## config.mk

```make
export PLATFORM = asap7
export DESIGN_NAME = logit_streamer
export DESIGN_NICKNAME = d
export VERILOG_FILES = /design/src/rtl/logit_streamer.sv
export SDC_FILE = /design/constraint.sdc
export NUM_CORES = 1
export LEC_CHECK = 0
export BUFFER_PORTS_ARGS = -buffer_cell BUFx4_ASAP7_75t_R
export CAP_MARGIN = 20
export CELL_PAD_IN_SITES_DETAIL_PLACEMENT = 0
export CELL_PAD_IN_SITES_GLOBAL_PLACEMENT = 1
export CORE_MARGIN = 1
export CORE_UTILIZATION = 49
export CORNER = WC
export CTS_BUF_LIST = BUFx8_ASAP7_75t_R BUFx16f_ASAP7_75t_R
export DETAILED_ROUTE_END_ITERATION = 10
export PLACE_DENSITY_LB_ADDON = 0.05
export SYNTH_ARGS = -nofsm -noshare
export SYNTH_HDL_FRONTEND = slang
export SYNTH_SLANG_ARGS = --single-unit
```

## constraint.sdc

```tcl
# times in ps, capacitances in fF
create_clock -name clk -period 515 [get_ports clk]
set_clock_uncertainty 15 [all_clocks]
set_input_delay 103 -clock clk [delete_from_list [all_inputs] [get_ports clk]]
set_output_delay 103 -clock clk [all_outputs]
set_load 0.5 [all_outputs]
```

## src/rtl/logit_streamer.sv

```systemverilog
// Buffers NUM_CLASSES accumulator results as 16-bit logits and streams them out on request.
// Optional macro LOGIT_SAT_EN: saturate narrowed logits instead of wrapping.
module logit_streamer #(
  parameter int unsigned NUM_CLASSES = 10,
  parameter int unsigned ACC_W       = 32,
  parameter int unsigned SHIFT       = 8,
  parameter int unsigned GAP         = 0
) (
  input  logic             clk,
  input  logic             reset,
  input  logic             wr_en,
  input  logic [3:0]       wr_addr,
  input  logic [ACC_W-1:0] wr_data,
  input  logic             send,
  output logic             busy,
  output logic [15:0]      out_data,
  output logic             out_valid,
  output logic             out_start,
  output logic             tx_done
);

  localparam int unsigned DW     = 16;
  localparam int unsigned BEAT_W = 4;
  localparam logic [BEAT_W-1:0] LAST   = BEAT_W'(NUM_CLASSES - 1);
  localparam logic [BEAT_W:0]   NC_EXT = (BEAT_W + 1)'(NUM_CLASSES);
  localparam logic [BEAT_W-1:0] GAP_LD = BEAT_W'(GAP - 1);

  typedef enum logic [1:0] {ST_IDLE, ST_SEND, ST_GAP, ST_DONE} state_t;

  state_t            state, state_n;
  logic [BEAT_W-1:0] beat, beat_n;
  logic [BEAT_W-1:0] gap_cnt, gap_n;
  logic              busy_n, valid_n, start_n, done_n;
  logic [DW-1:0]     data_n;

  logic signed [ACC_W-1:0] t;
  logic [DW-1:0]           conv;
  logic                    wr_ok;
  logic [DW-1:0]           mem [NUM_CLASSES];

  assign t = $signed(wr_data) >>> SHIFT;

`ifdef LOGIT_SAT_EN
  localparam logic signed [ACC_W-1:0] SAT_HI = ACC_W'(32767);
  localparam logic signed [ACC_W-1:0] SAT_LO = ACC_W'(-32768);

  always_comb begin
    if (t > SAT_HI)      conv = 16'h7FFF;
    else if (t < SAT_LO) conv = 16'h8000;
    else                 conv = DW'(t);
  end
`else
  assign conv = DW'(t);
`endif

  // Buffer is frozen while a frame is in flight; out-of-range indices are dropped.
  assign wr_ok = wr_en && !busy && (state == ST_IDLE) && ({1'b0, wr_addr} < NC_EXT);

  always_ff @(posedge clk) begin
    if (wr_ok) mem[wr_addr] <= conv;
  end

  always_ff @(posedge clk) begin
    if (reset) begin
      state     <= ST_IDLE;
      beat      <= '0;
      gap_cnt   <= '0;
      busy      <= 1'b0;
      out_data  <= '0;
      out_valid <= 1'b0;
      out_start <= 1'b0;
      tx_done   <= 1'b0;
    end else begin
      state     <= state_n;
      beat      <= beat_n;
      gap_cnt   <= gap_n;
      busy      <= busy_n;
      out_data  <= data_n;
      out_valid <= valid_n;
      out_start <= start_n;
      tx_done   <= done_n;
    end
  end

  // Outputs lag the state by one edge, so beat k appears the cycle after SEND(k).
  always_comb begin
    state_n = state;
    beat_n  = beat;
    gap_n   = gap_cnt;
    busy_n  = busy;
    valid_n = 1'b0;
    start_n = 1'b0;
    done_n  = 1'b0;
    data_n  = out_data;
    case (state)
      ST_IDLE: begin
        busy_n = 1'b0;
        if (send && !busy) begin
          state_n = ST_SEND;
          beat_n  = '0;
          busy_n  = 1'b1;
        end
      end
      ST_SEND: begin
        busy_n  = 1'b1;
        valid_n = 1'b1;
        start_n = 1'b1;
        data_n  = mem[beat];
        if (beat == LAST) begin
          state_n = ST_DONE;
        end else if (GAP > 0) begin
          state_n = ST_GAP;
          gap_n   = GAP_LD;
        end else begin
          beat_n = beat + BEAT_W'(1);
        end
      end
      ST_GAP: begin
        busy_n  = 1'b1;
        start_n = 1'b1;
        if (gap_cnt == '0) begin
          state_n = ST_SEND;
          beat_n  = beat + BEAT_W'(1);
        end else begin
          gap_n = gap_cnt - BEAT_W'(1);
        end
      end
      ST_DONE: begin
        busy_n  = 1'b1;
        done_n  = 1'b1;
        state_n = ST_IDLE;
      end
      default: state_n = ST_IDLE;
    endcase
  end

endmodule

```

# Word level (Yosys, flattened, before mapping)
# Memory sizes are Yosys's and may differ from the RTL's. A register that Yosys moved wholly into a read port is not among the register bits.
# Cells that the tools add are included.
# op_classes
mux,15
reduce_logical,13
bitwise,1
n_eq_ne,8
order_cmp,1
n_addsub,2
# ops
op,count
4-bit two-way mux,3
4-bit case mux with 3 select lines,1
2-bit case mux with 4 select lines,1
1-bit two-way mux,6
2-bit two-way mux,3
2-bit inequality test (second input constant),3
4-bit by 1-bit adder with 4-bit output (second input constant),1
2-bit equality test (second input constant),2
4-bit equality test (second input constant),1
1-bit logical AND,4
4-bit zero test,1
4-bit < comparator (second input constant),1
4-bit AND reduction,1
4-bit by 1-bit subtractor with 4-bit output (second input constant),1
3-bit AND reduction,1
3-bit nonzero test,1
3-bit OR reduction,1
2-bit by 1-bit equality test with 1-bit output (second input constant),1
2-bit zero test,1
2-bit by 1-bit inequality test with 1-bit output (second input constant),1
1-bit case mux with 2 select lines,1
2-bit AND reduction,1
2-bit OR reduction,1
1-bit zero test,1
1-bit inverter,1
# word_totals
n_memories,1
ramBits,160
regBits,14
output_inout_bits,20
elab_cells,48
# memory_table
name,depth,word_bits,rd,rd_ports_with_merged_regs,write_ports,line_no,text
mem,10,16,1,1,1,39,logic [DW-1:0] mem [NUM_CLASSES];

# Depth between registers and ports, before layout
# Gate-level depths: netlist of the first run.
# depth
depth_word,6
mapped_depth,6
depth_no_buf,4

# Worst setup path before layout of the first run
# Ideal clock, no wire load.
# synth_timing
path_type,input port to flip-flop
startpoint,input wr_en
endpoint,memory mem[3][13]
setup_slack_ps,129.4
arrival_time_ps,342.3
stages,5
n_path_buf,2
cell_sequence,AND4x1 -> BUFx6f -> AND4x2 -> BUFx2 -> OA21x2
# synth_via
elab_chain_len,5
# synth_lines
item,line_no,text
start: declaration,11,"input logic wr_en,"
1-bit logical AND (3 in a row),57,"assign wr_ok = wr_en && !busy && (state == ST_IDLE) && ({1'b0, wr_addr} < NC_EXT);"
1-bit two-way mux,60,if (wr_ok) mem[wr_addr] <= conv;
1-bit two-way mux (not written as such),60,
end: declaration,39,
# Every way passes these cells.

# Final worst setup path of the first run
# layout_timing
startpoint,register state[1]
endpoint,memory mem[9][11]
# layout_via
elab_chain_len,5
# layout_lines
item,line_no,text
start: declaration,30,"state_t state, state_n;"
start signal: assignment,74,state <= state_n;
2-bit zero test,57,
1-bit logical AND (2 in a row),57,
1-bit two-way mux,60,
1-bit two-way mux (not written as such),60,
# Every way passes these cells.

==> run metrics, run 1 <==
status finished clean; Seq cells post-synth 190; Final nets 976; fmax 2040 MHz; combinational power share 22.6%; Reg power frac 46.4%; HPWL after DPL 1.60 mm; CP Capture Type flop; initial drt markers 186; GPL Wtd Cong 0.546; Min Clock Period, post-route 489 ps; Synth Flop Type DFFHQNx1; CTS resizes 0; critical path startpoint category flop; Num CTS Buffers 17; largest net degree at the start of global routing 57; I/O pin count 60; Slew Viols, Final 0; Final Hold Viols 0; post-CTS setup buffer count 0; Internal Power 0.895 mW; total power 1.20 mW; n_diodes 0; die area 318 sq um; Synth Warn # 1; most common cell in the netlist AO21x1; Total GRT Usage 9.46%; top post-synthesis cells by area DFFHQNx1, AO21x1, NOR2x1, AND2x2, BUFx2; WP data arrival 576 ps; fin crit share 95.0%; Leakage Power 1600 nW; global route overflow 0; Layout area overhead 9.96%; fillers 1264; Sw Share 25.1%; Clk pwr share 31.0%; maximum vdd drop 4.00 mV; CTS Hold Bufs 0; crit-path max FO 14; layout cell share with drive strength beyond 1 24.8%; via count 7784; Mean Syn Cell Area 0.133 sq um; Async SR Flop Fraction 0%; drt total wl 2.47 mm; sequential share of the synthesized area 45.1%; max incr delay on CP 119 ps; Synth area leader DFFHQNx1; Std-Cell Rows 58; M3 Routed Length 1.22 mm; Crit path top cell by count BUFx2; Pre-Repair DR Iteration Count 4; clock-pin slew on the worst setup and hold paths 21 ps; switching pwr 0.300 mW; worst setup path class flop to flop; Via-to-Cell Ratio 7.31; Synth top cells by count AO21x1, DFFHQNx1, NOR2x1; setup violators final 0; Num Clock Sinks 190; CTS root buf BUFx8; pwr/cell area 8860 nW/um^2; maxcap violations 0; startpoint of the worst-slack reg-to-reg timing path state[1]; Hold Crit Start reset; Die Height 17.8 um; Fin Setup TNS 0 ps; max_slew headroom 30.3%; post-synth top area share 45.1%; CP max-delay cell DFFHQNx1; Cells after Synth 923; Cell variety after synth 30; clock latency on the worst-skew pair 115 ps; Antenna Nets Post-Route 0; DR WL/cell 2.32 um; WP data required 602 ps; post-synth net total 963; Core Area 247 sq um; M4 wire len 175 um; TritonCTS clock tree built; wire length on M2 1.04 mm; crit path cell chain AND4x1 -> BUFx2 -> AND5x2 -> BUFx2 -> NOR2x1 -> AO21x1; Die Wd 17.8 um; CTS max path bufs 2; global-route wire length before repair 3.85 mm; Port Buffer Count 43; Slew @ Worst Pin 223 ps; CP startpoint state[1]; RSZ-0062 raised after global routing no; DRC violations left 0; post-synthesis cell area 123 sq um; starting density of the core 49.8%; # H-tree levels 4; worst hold path type primary input to flop; vias in the first global route 7412
[cells by family after synthesis]
logic type             Yosys count  share of synthesized area (%)
XOR/XNOR                         1                          0.131
AO/OA/AOI/OAI                  327                           26.3
AND/OR/NAND/NOR                285                           21.2
buffers and inverters          120                           7.30
flip-flops                     190                           45.1
[sequential cells by signal, indices dropped and copies added, names as in the netlist]
| signal | cells |
|---|---|
| mem | 160 |
| out_data | 16 |
| beat | 4 |
| gap_cnt | 4 |
| state | 2 |
| busy | 1 |
| out_start | 1 |
| out_valid | 1 |
| tx_done | 1 |
[layer usage]
metal  GRT usage, %  share of wire (%)
M5             1.84                1.4
M3             19.7                 49
M7                0                  0
M4             2.12                7.1
M2             22.3                 42
M6                0                  0
[cell type report]
class / count / area [sq um] / share of cell area [%]
clock buffers: 21 / 6.59 / 4.88
clock inverters: 11 / 1.87 / 1.38
inverters: 39 / 1.75 / 1.30
multi-input cells: 613 / 58.5 / 43.3
flip-flops and latches: 190 / 55.4 / 41.0
well taps: 116 / 3.38 / 2.50
repair buffers: 75 / 7.58 / 5.61
[through the flow]
step	hold slack (ps)	cell area (sq um)	instances	util [%]	setup WS, ps
3_5_place_dp	82.5	127	1033	51.3	34.1
5_1_grt	15.5	135	1065	54.7	12.9
2_1_floorplan	79.6	123	923	-	129
6_report	16.1	135	1065	54.7	25.8
4_1_cts	14.2	135	1065	54.7	30.1
3_3_place_gp	82.0	127	1033	51.3	39.0
[worst paths after layout]
| check | endpoint | slack (ps) | cells after the start |
|---|---|---|---|
| worst max-delay path | mem[9][11] | 26 | 6 |
| worst min-delay path | gap_cnt[0] | 16 | 2 |
| worst max register to register | mem[9][11] | 26 | 6 |
| worst min register to register | out_data[1] | 83 | 2 |
[power by group through the flow]
stage / registers [mW] / logic (mW) / clock network (mW)
5_1_grt: 0.561 / 0.285 / 0.385
2_1_floorplan: 0.558 / 0.245 / 0
4_1_cts: 0.556 / 0.271 / 0.375
3_3_place_gp: 0.563 / 0.265 / 0
3_5_place_dp: 0.565 / 0.269 / 0
6_report: 0.555 / 0.270 / 0.371
[critical path, delay by kind of cell, from the launching register on]
| family | cells | cell delay (ps) |
|---|---|---|
| AND/OR/NAND/NOR | 3 | 171 |
| AO/OA/AOI/OAI | 1 | 37 |
| flip-flops | 1 | 119 |
| buffers and inverters | 2 | 126 |
[cell usage in the layout, fill, tap and decap left out, types with 2 or more instances in the layout]
cell,count
BUFx4,43
BUFx6f,10
AO221x1,18
CKINVDCx6p67,2
AND4x2,5
AOI21x1,3
OR4x1,4
BUFx3,9
AND4x1,2
OR2x2,2
AND3x1,3
OA21x2,3
OA211x2,6
BUFx2,13
NAND2x1,5
OAI21x1,17
AO22x1,17
NOR2x1,167
CKINVDCx5p33,2
OA22x2,17
BUFx16f,20
AO21x1,244
DFFHQNx1,189
INVx1,38
AND5x2,4
OR3x1,4
INVx3,3
AND2x2,87
INVx2,3
No activity file was read; power rests on OpenSTA's default activity.
==> inputs of run 2 (changes only) <==
Settings changed: GPL_TIMING_DRIVEN set to 0.
==> run 2 against run 1 <==
- final cell count up 2.9%
- sequential share of layout area shrank 0.46 points
- core utilization grew 0.59 points
- global-route usage is 0.87 points higher
- critical endpoint is now out_data[12]
- sequential cell count unchanged
- sequential power about the same
- die area stayed put
- combinational power rose by 3%
- fmax is 7.9% higher
- clock-buffer cell count is 3 lower
- via count grew 5.2%
- total power down 1.8%
==> run metrics, run 2 (same netlist as run 1, synthesis figures left out) <==
clock-pin slew on the worst setup and hold paths 23 ps; CP Capture Type flop; maxcap violations 0; Total GRT Usage 10.3%; WP data arrival 525 ps; fillers 1251; status finished clean; Leakage Power 1650 nW; GPL Wtd Cong 0.586; fmax 2210 MHz; WP data required 587 ps; Critical R2R Capture out_data[12]; initial drt markers 122; Via-to-Cell Ratio 7.47; fin crit share 88.0%; Final nets 1007; CTS max path bufs 2; top flop regs mem x160, out_data x16; clock latency on the worst-skew pair 118 ps; n_diodes 0; Num CTS Buffers 17; Num Clock Sinks 190; global-route wire length before repair 4.13 mm; die area 318 sq um; hold depth 2; vias in the first global route 7555; Min-Delay Endpoint mem[3][10]; FF-to-FF setup slack 62 ps; worst hold path type primary input to flop; Die Wd 17.8 um; setup violators final 0; DR WL/cell 2.47 um; Port Buffer Count 25; Antenna Nets Post-Route 0; pwr/cell area 8610 nW/um^2; critical path startpoint category flop; largest net degree at the start of global routing 18; RSZ-0062 raised after global routing no; Std-Cell Rows 58; post-layout util 55.3%; most frequent cells in the layout AO21x1, DFFHQNx1, NOR2x1; Seq. cell area 55.4 sq um; CTS resizes 0; worst setup path class flop to flop; post-CTS setup buffer count 0; starting density of the core 49.8%; Slew Viols, Final 0; commonest non-fill, non-tap cell in the layout AO21x1; Hold Crit Start wr_data[18]; Multi-input gate area 58.5 sq um; via count 8186; CP startpoint state[1]; startpoint of the worst-slack reg-to-reg timing path state[1]; Pre-Repair DR Iteration Count 4; Final Hold Viols 0; worst r2r path cells 5; layout cell share with drive strength beyond 1 26.9%; maximum vdd drop 3.46 mV; CTS root buf BUFx8; Die Height 17.8 um; crit-path max FO 10; drt total wl 2.71 mm; Top reg by flops mem; Layout area overhead 11.1%; global route overflow 0; max reg flops 160; CTS Hold Bufs 0; DRC violations left 0; I/O pin count 60; Core Area 247 sq um; Min Clock Period, post-route 453 ps; HPWL after DPL 2.01 mm; # H-tree levels 4; max_slew headroom 61.8%; TritonCTS clock tree built; Fin Setup TNS 0 ps; Slew @ Worst Pin 122 ps
-- run 2: cell count changes in the layout (fill, tap and decap cells not counted), sizes merged --
cell,before,now
BUF,96,124
INV,46,49
-- run 2: cell type report --
class                      instances  share of cell area (%)
sequential                       190                    40.6
tap                              116                    2.48
inverter                          39                    1.26
clock buffer                      18                    4.12
timing repair buffer              25                    1.87
clock inverter                    14                    1.56
multi-input combinational        613                    42.8
buffer                            81                    5.31
-- run 2: worst max-delay path by stage --
stage / endpoint / slack [ps] / depth (start not counted)
2_1_floorplan: mem[3][13] / 129 / 5
3_3_place_gp: mem[3][13] / 44 / 6
3_5_place_dp: mem[3][13] / 43 / 6
4_1_cts: mem[8][7] / 68 / 5
5_1_grt: mem[8][5] / 55 / 5
6_report: out_data[12] / 62 / 5
-- run 2: metrics by stage --
stage / power [mW] / area, sq um / hold slack [ps] / setup WS (ps) / instances
after floorplan: 0.803 / 123 / 79.6 / 129 / 923
after global placement: 0.836 / 129 / 82.4 / 44.1 / 1064
after detailed placement: 0.840 / 129 / 82.7 / 42.7 / 1064
after CTS: 1.18 / 137 / 27.1 / 67.8 / 1096
after global routing: 1.21 / 137 / 28.0 / 54.6 / 1096
final: 1.18 / 137 / 28.6 / 61.7 / 1096
-- run 2: worst max-delay path: stages, from the launching register on --
cell      delay, ps
DFFHQNx1        100
INVx1            47
OR4x1            97
BUFx2            68
AO221x1          67
OAI21x1          24
-- run 2: routing by layer --
metal  wire [um]  global-route usage [%]
M2          1140                    25.1
M3          1340                    21.2
M4           197                    2.24
M5            33                    1.64
M6             0                       0
M7             0                       0
-- run 2: where the power goes --
group / switching, mW / total (mW) / internal, mW
clock: 0.148 / 0.344 / 0.196
combinational: 0.100 / 0.277 / 0.176
sequential: 0.0582 / 0.555 / 0.496
==> inputs of run 3 (changes only) <==
Settings changed: CORE_UTILIZATION 49 to 26.
Clock period 515 ps to 510 ps, I/O delays scaled along.
==> run 3 against run 2 <==
- final cell count rose by 4.0%
- design area grew 0.48%
- clock power up 5%
- fmax is 0.17% lower
- sequential power increased by 0.9%
- core utilization is 26 points lower
- die area increased by 77%
- first-iteration DRC count increased by 47%
- setup slack got worse by 5.8 ps
- critical endpoint is now mem[3][13]
==> run metrics, run 3 (same netlist as run 1, synthesis figures left out) <==
RSZ-0062 raised after global routing no; Antenna Nets Post-Route 0; Top reg by flops mem; Final Hold Viols 0; Min Clock Period, post-route 454 ps; global route overflow 0; fin crit share 89.0%; Num Clock Sinks 190; CP max-delay cell DFFHQNx1; maximum vdd drop 2.93 mV; n_diodes 0; CP Capture Type flop; DR WL/cell 3.00 um; DP Worst Slack 19.9 ps; fillers 2220; maxcap violations 0; WP data required 590 ps; crit-path max FO 10; post-CTS setup buffer count 0; CTS max path bufs 2; Slew @ Worst Pin 128 ps; Die Wd 23.7 um; Num CTS Buffers 17; Slew Viols, Final 0; Port Buffer Count 25; top flop regs mem x160, out_data x16; CTS Hold Bufs 0; Fin Setup TNS 0 ps; DRC violations left 0; drt total wl 3.43 mm; critical path startpoint category flop; GPL Wtd Cong 0.551; clock latency on the worst-skew pair 120 ps; via count 8013; clock-pin slew on the worst setup and hold paths 20 ps; Post-Place Cell Area 130 sq um; max reg flops 160; # H-tree levels 4; largest net degree at the start of global routing 17; pwr/cell area 8750 nW/um^2; HPWL after DPL 2.46 mm; post-route cell area 137 sq um; Pre-Repair DR Iteration Count 3; global-route wire length before repair 4.87 mm; initial drt markers 179; setup ws final 55.9 ps; I/O pin count 60; Layout area overhead 11.7%; max_slew headroom 60.0%; Die Height 23.7 um; CTS resizes 0; layout cell share with drive strength beyond 1 26.9%; commonest non-fill, non-tap cell in the layout AO21x1; worst hold path type primary input to flop; Leakage Power 1650 nW; vias in the first global route 7383; Via-to-Cell Ratio 7.03; Total GRT Usage 7.50%; fmax 2200 MHz; max incr delay on CP 100 ps; status finished clean; WP data arrival 535 ps; most frequent cells in the layout AO21x1, DFFHQNx1, NOR2x1; TritonCTS clock tree built; Std-Cell Rows 80; Core Area 469 sq um; crit path cell chain AND4x1 -> BUFx6f -> AND4x2 -> BUFx2 -> OA21x2; die area 563 sq um; setup violators final 0; CTS root buf BUFx8; Final nets 1007; worst setup path class flop to flop; starting density of the core 26.2%
## run 3: path summary, 6_finish.rpt
path	slack [ps]	end	start	cells after the start
setup / recovery	56	mem[3][13]	state[1]	5
setup reg to reg	56	mem[3][13]	state[1]	5
hold / removal	28	mem[1][0]	wr_data[8]	2
hold reg to reg	84	out_data[7]	out_data[7]	2
## run 3: critical path: cells and delay by family (launching register included)
family / cells / cell delay, ps
AOI/OAI and AO/OA: 1 / 46
buffers and inverters: 2 / 112
DFF: 1 / 100
and+or+nand+nor: 2 / 153
## run 3: metal layers
metal	routed length, um	GRT usage [%]	vias up
M7	0	0	-
M6	0	0	0
M5	71	2.11	0
M4	139	1.89	46
M3	1550	13.9	218
M2	1670	18.9	4550
M1	-	-	3199
## run 3: area by class of cell
| cell class | count | area, sq um | share of cell area, % |
|---|---|---|---|
| multi-input combinational | 613 | 58.5 | 42.6 |
| sequential | 190 | 55.4 | 40.4 |
| buffer | 81 | 7.25 | 5.28 |
| clock buffer | 22 | 6.47 | 4.72 |
| tap | 160 | 4.67 | 3.40 |
| timing repair buffer | 25 | 2.55 | 1.86 |
| inverter | 39 | 1.72 | 1.25 |
| clock inverter | 10 | 0.656 | 0.478 |
## run 3: report_power, final
part           internal, mW  switching, mW
clock                 0.217          0.144
combinational         0.178          0.101
sequential            0.501         0.0582
## run 3: per-stage QoR
stage / instances / hold slack, ps / power, mW / utilization [%]
final: 1140 / 28.4 / 1.20 / 29.3
after global routing: 1140 / 23.3 / 1.24 / 29.3
after CTS: 1140 / 22.3 / 1.21 / 29.3
after detailed placement: 1108 / 84.2 / 0.850 / 27.7
after global placement: 1108 / 84.3 / 0.851 / 27.7
after floorplan: 923 / 79.6 / 0.811 / -
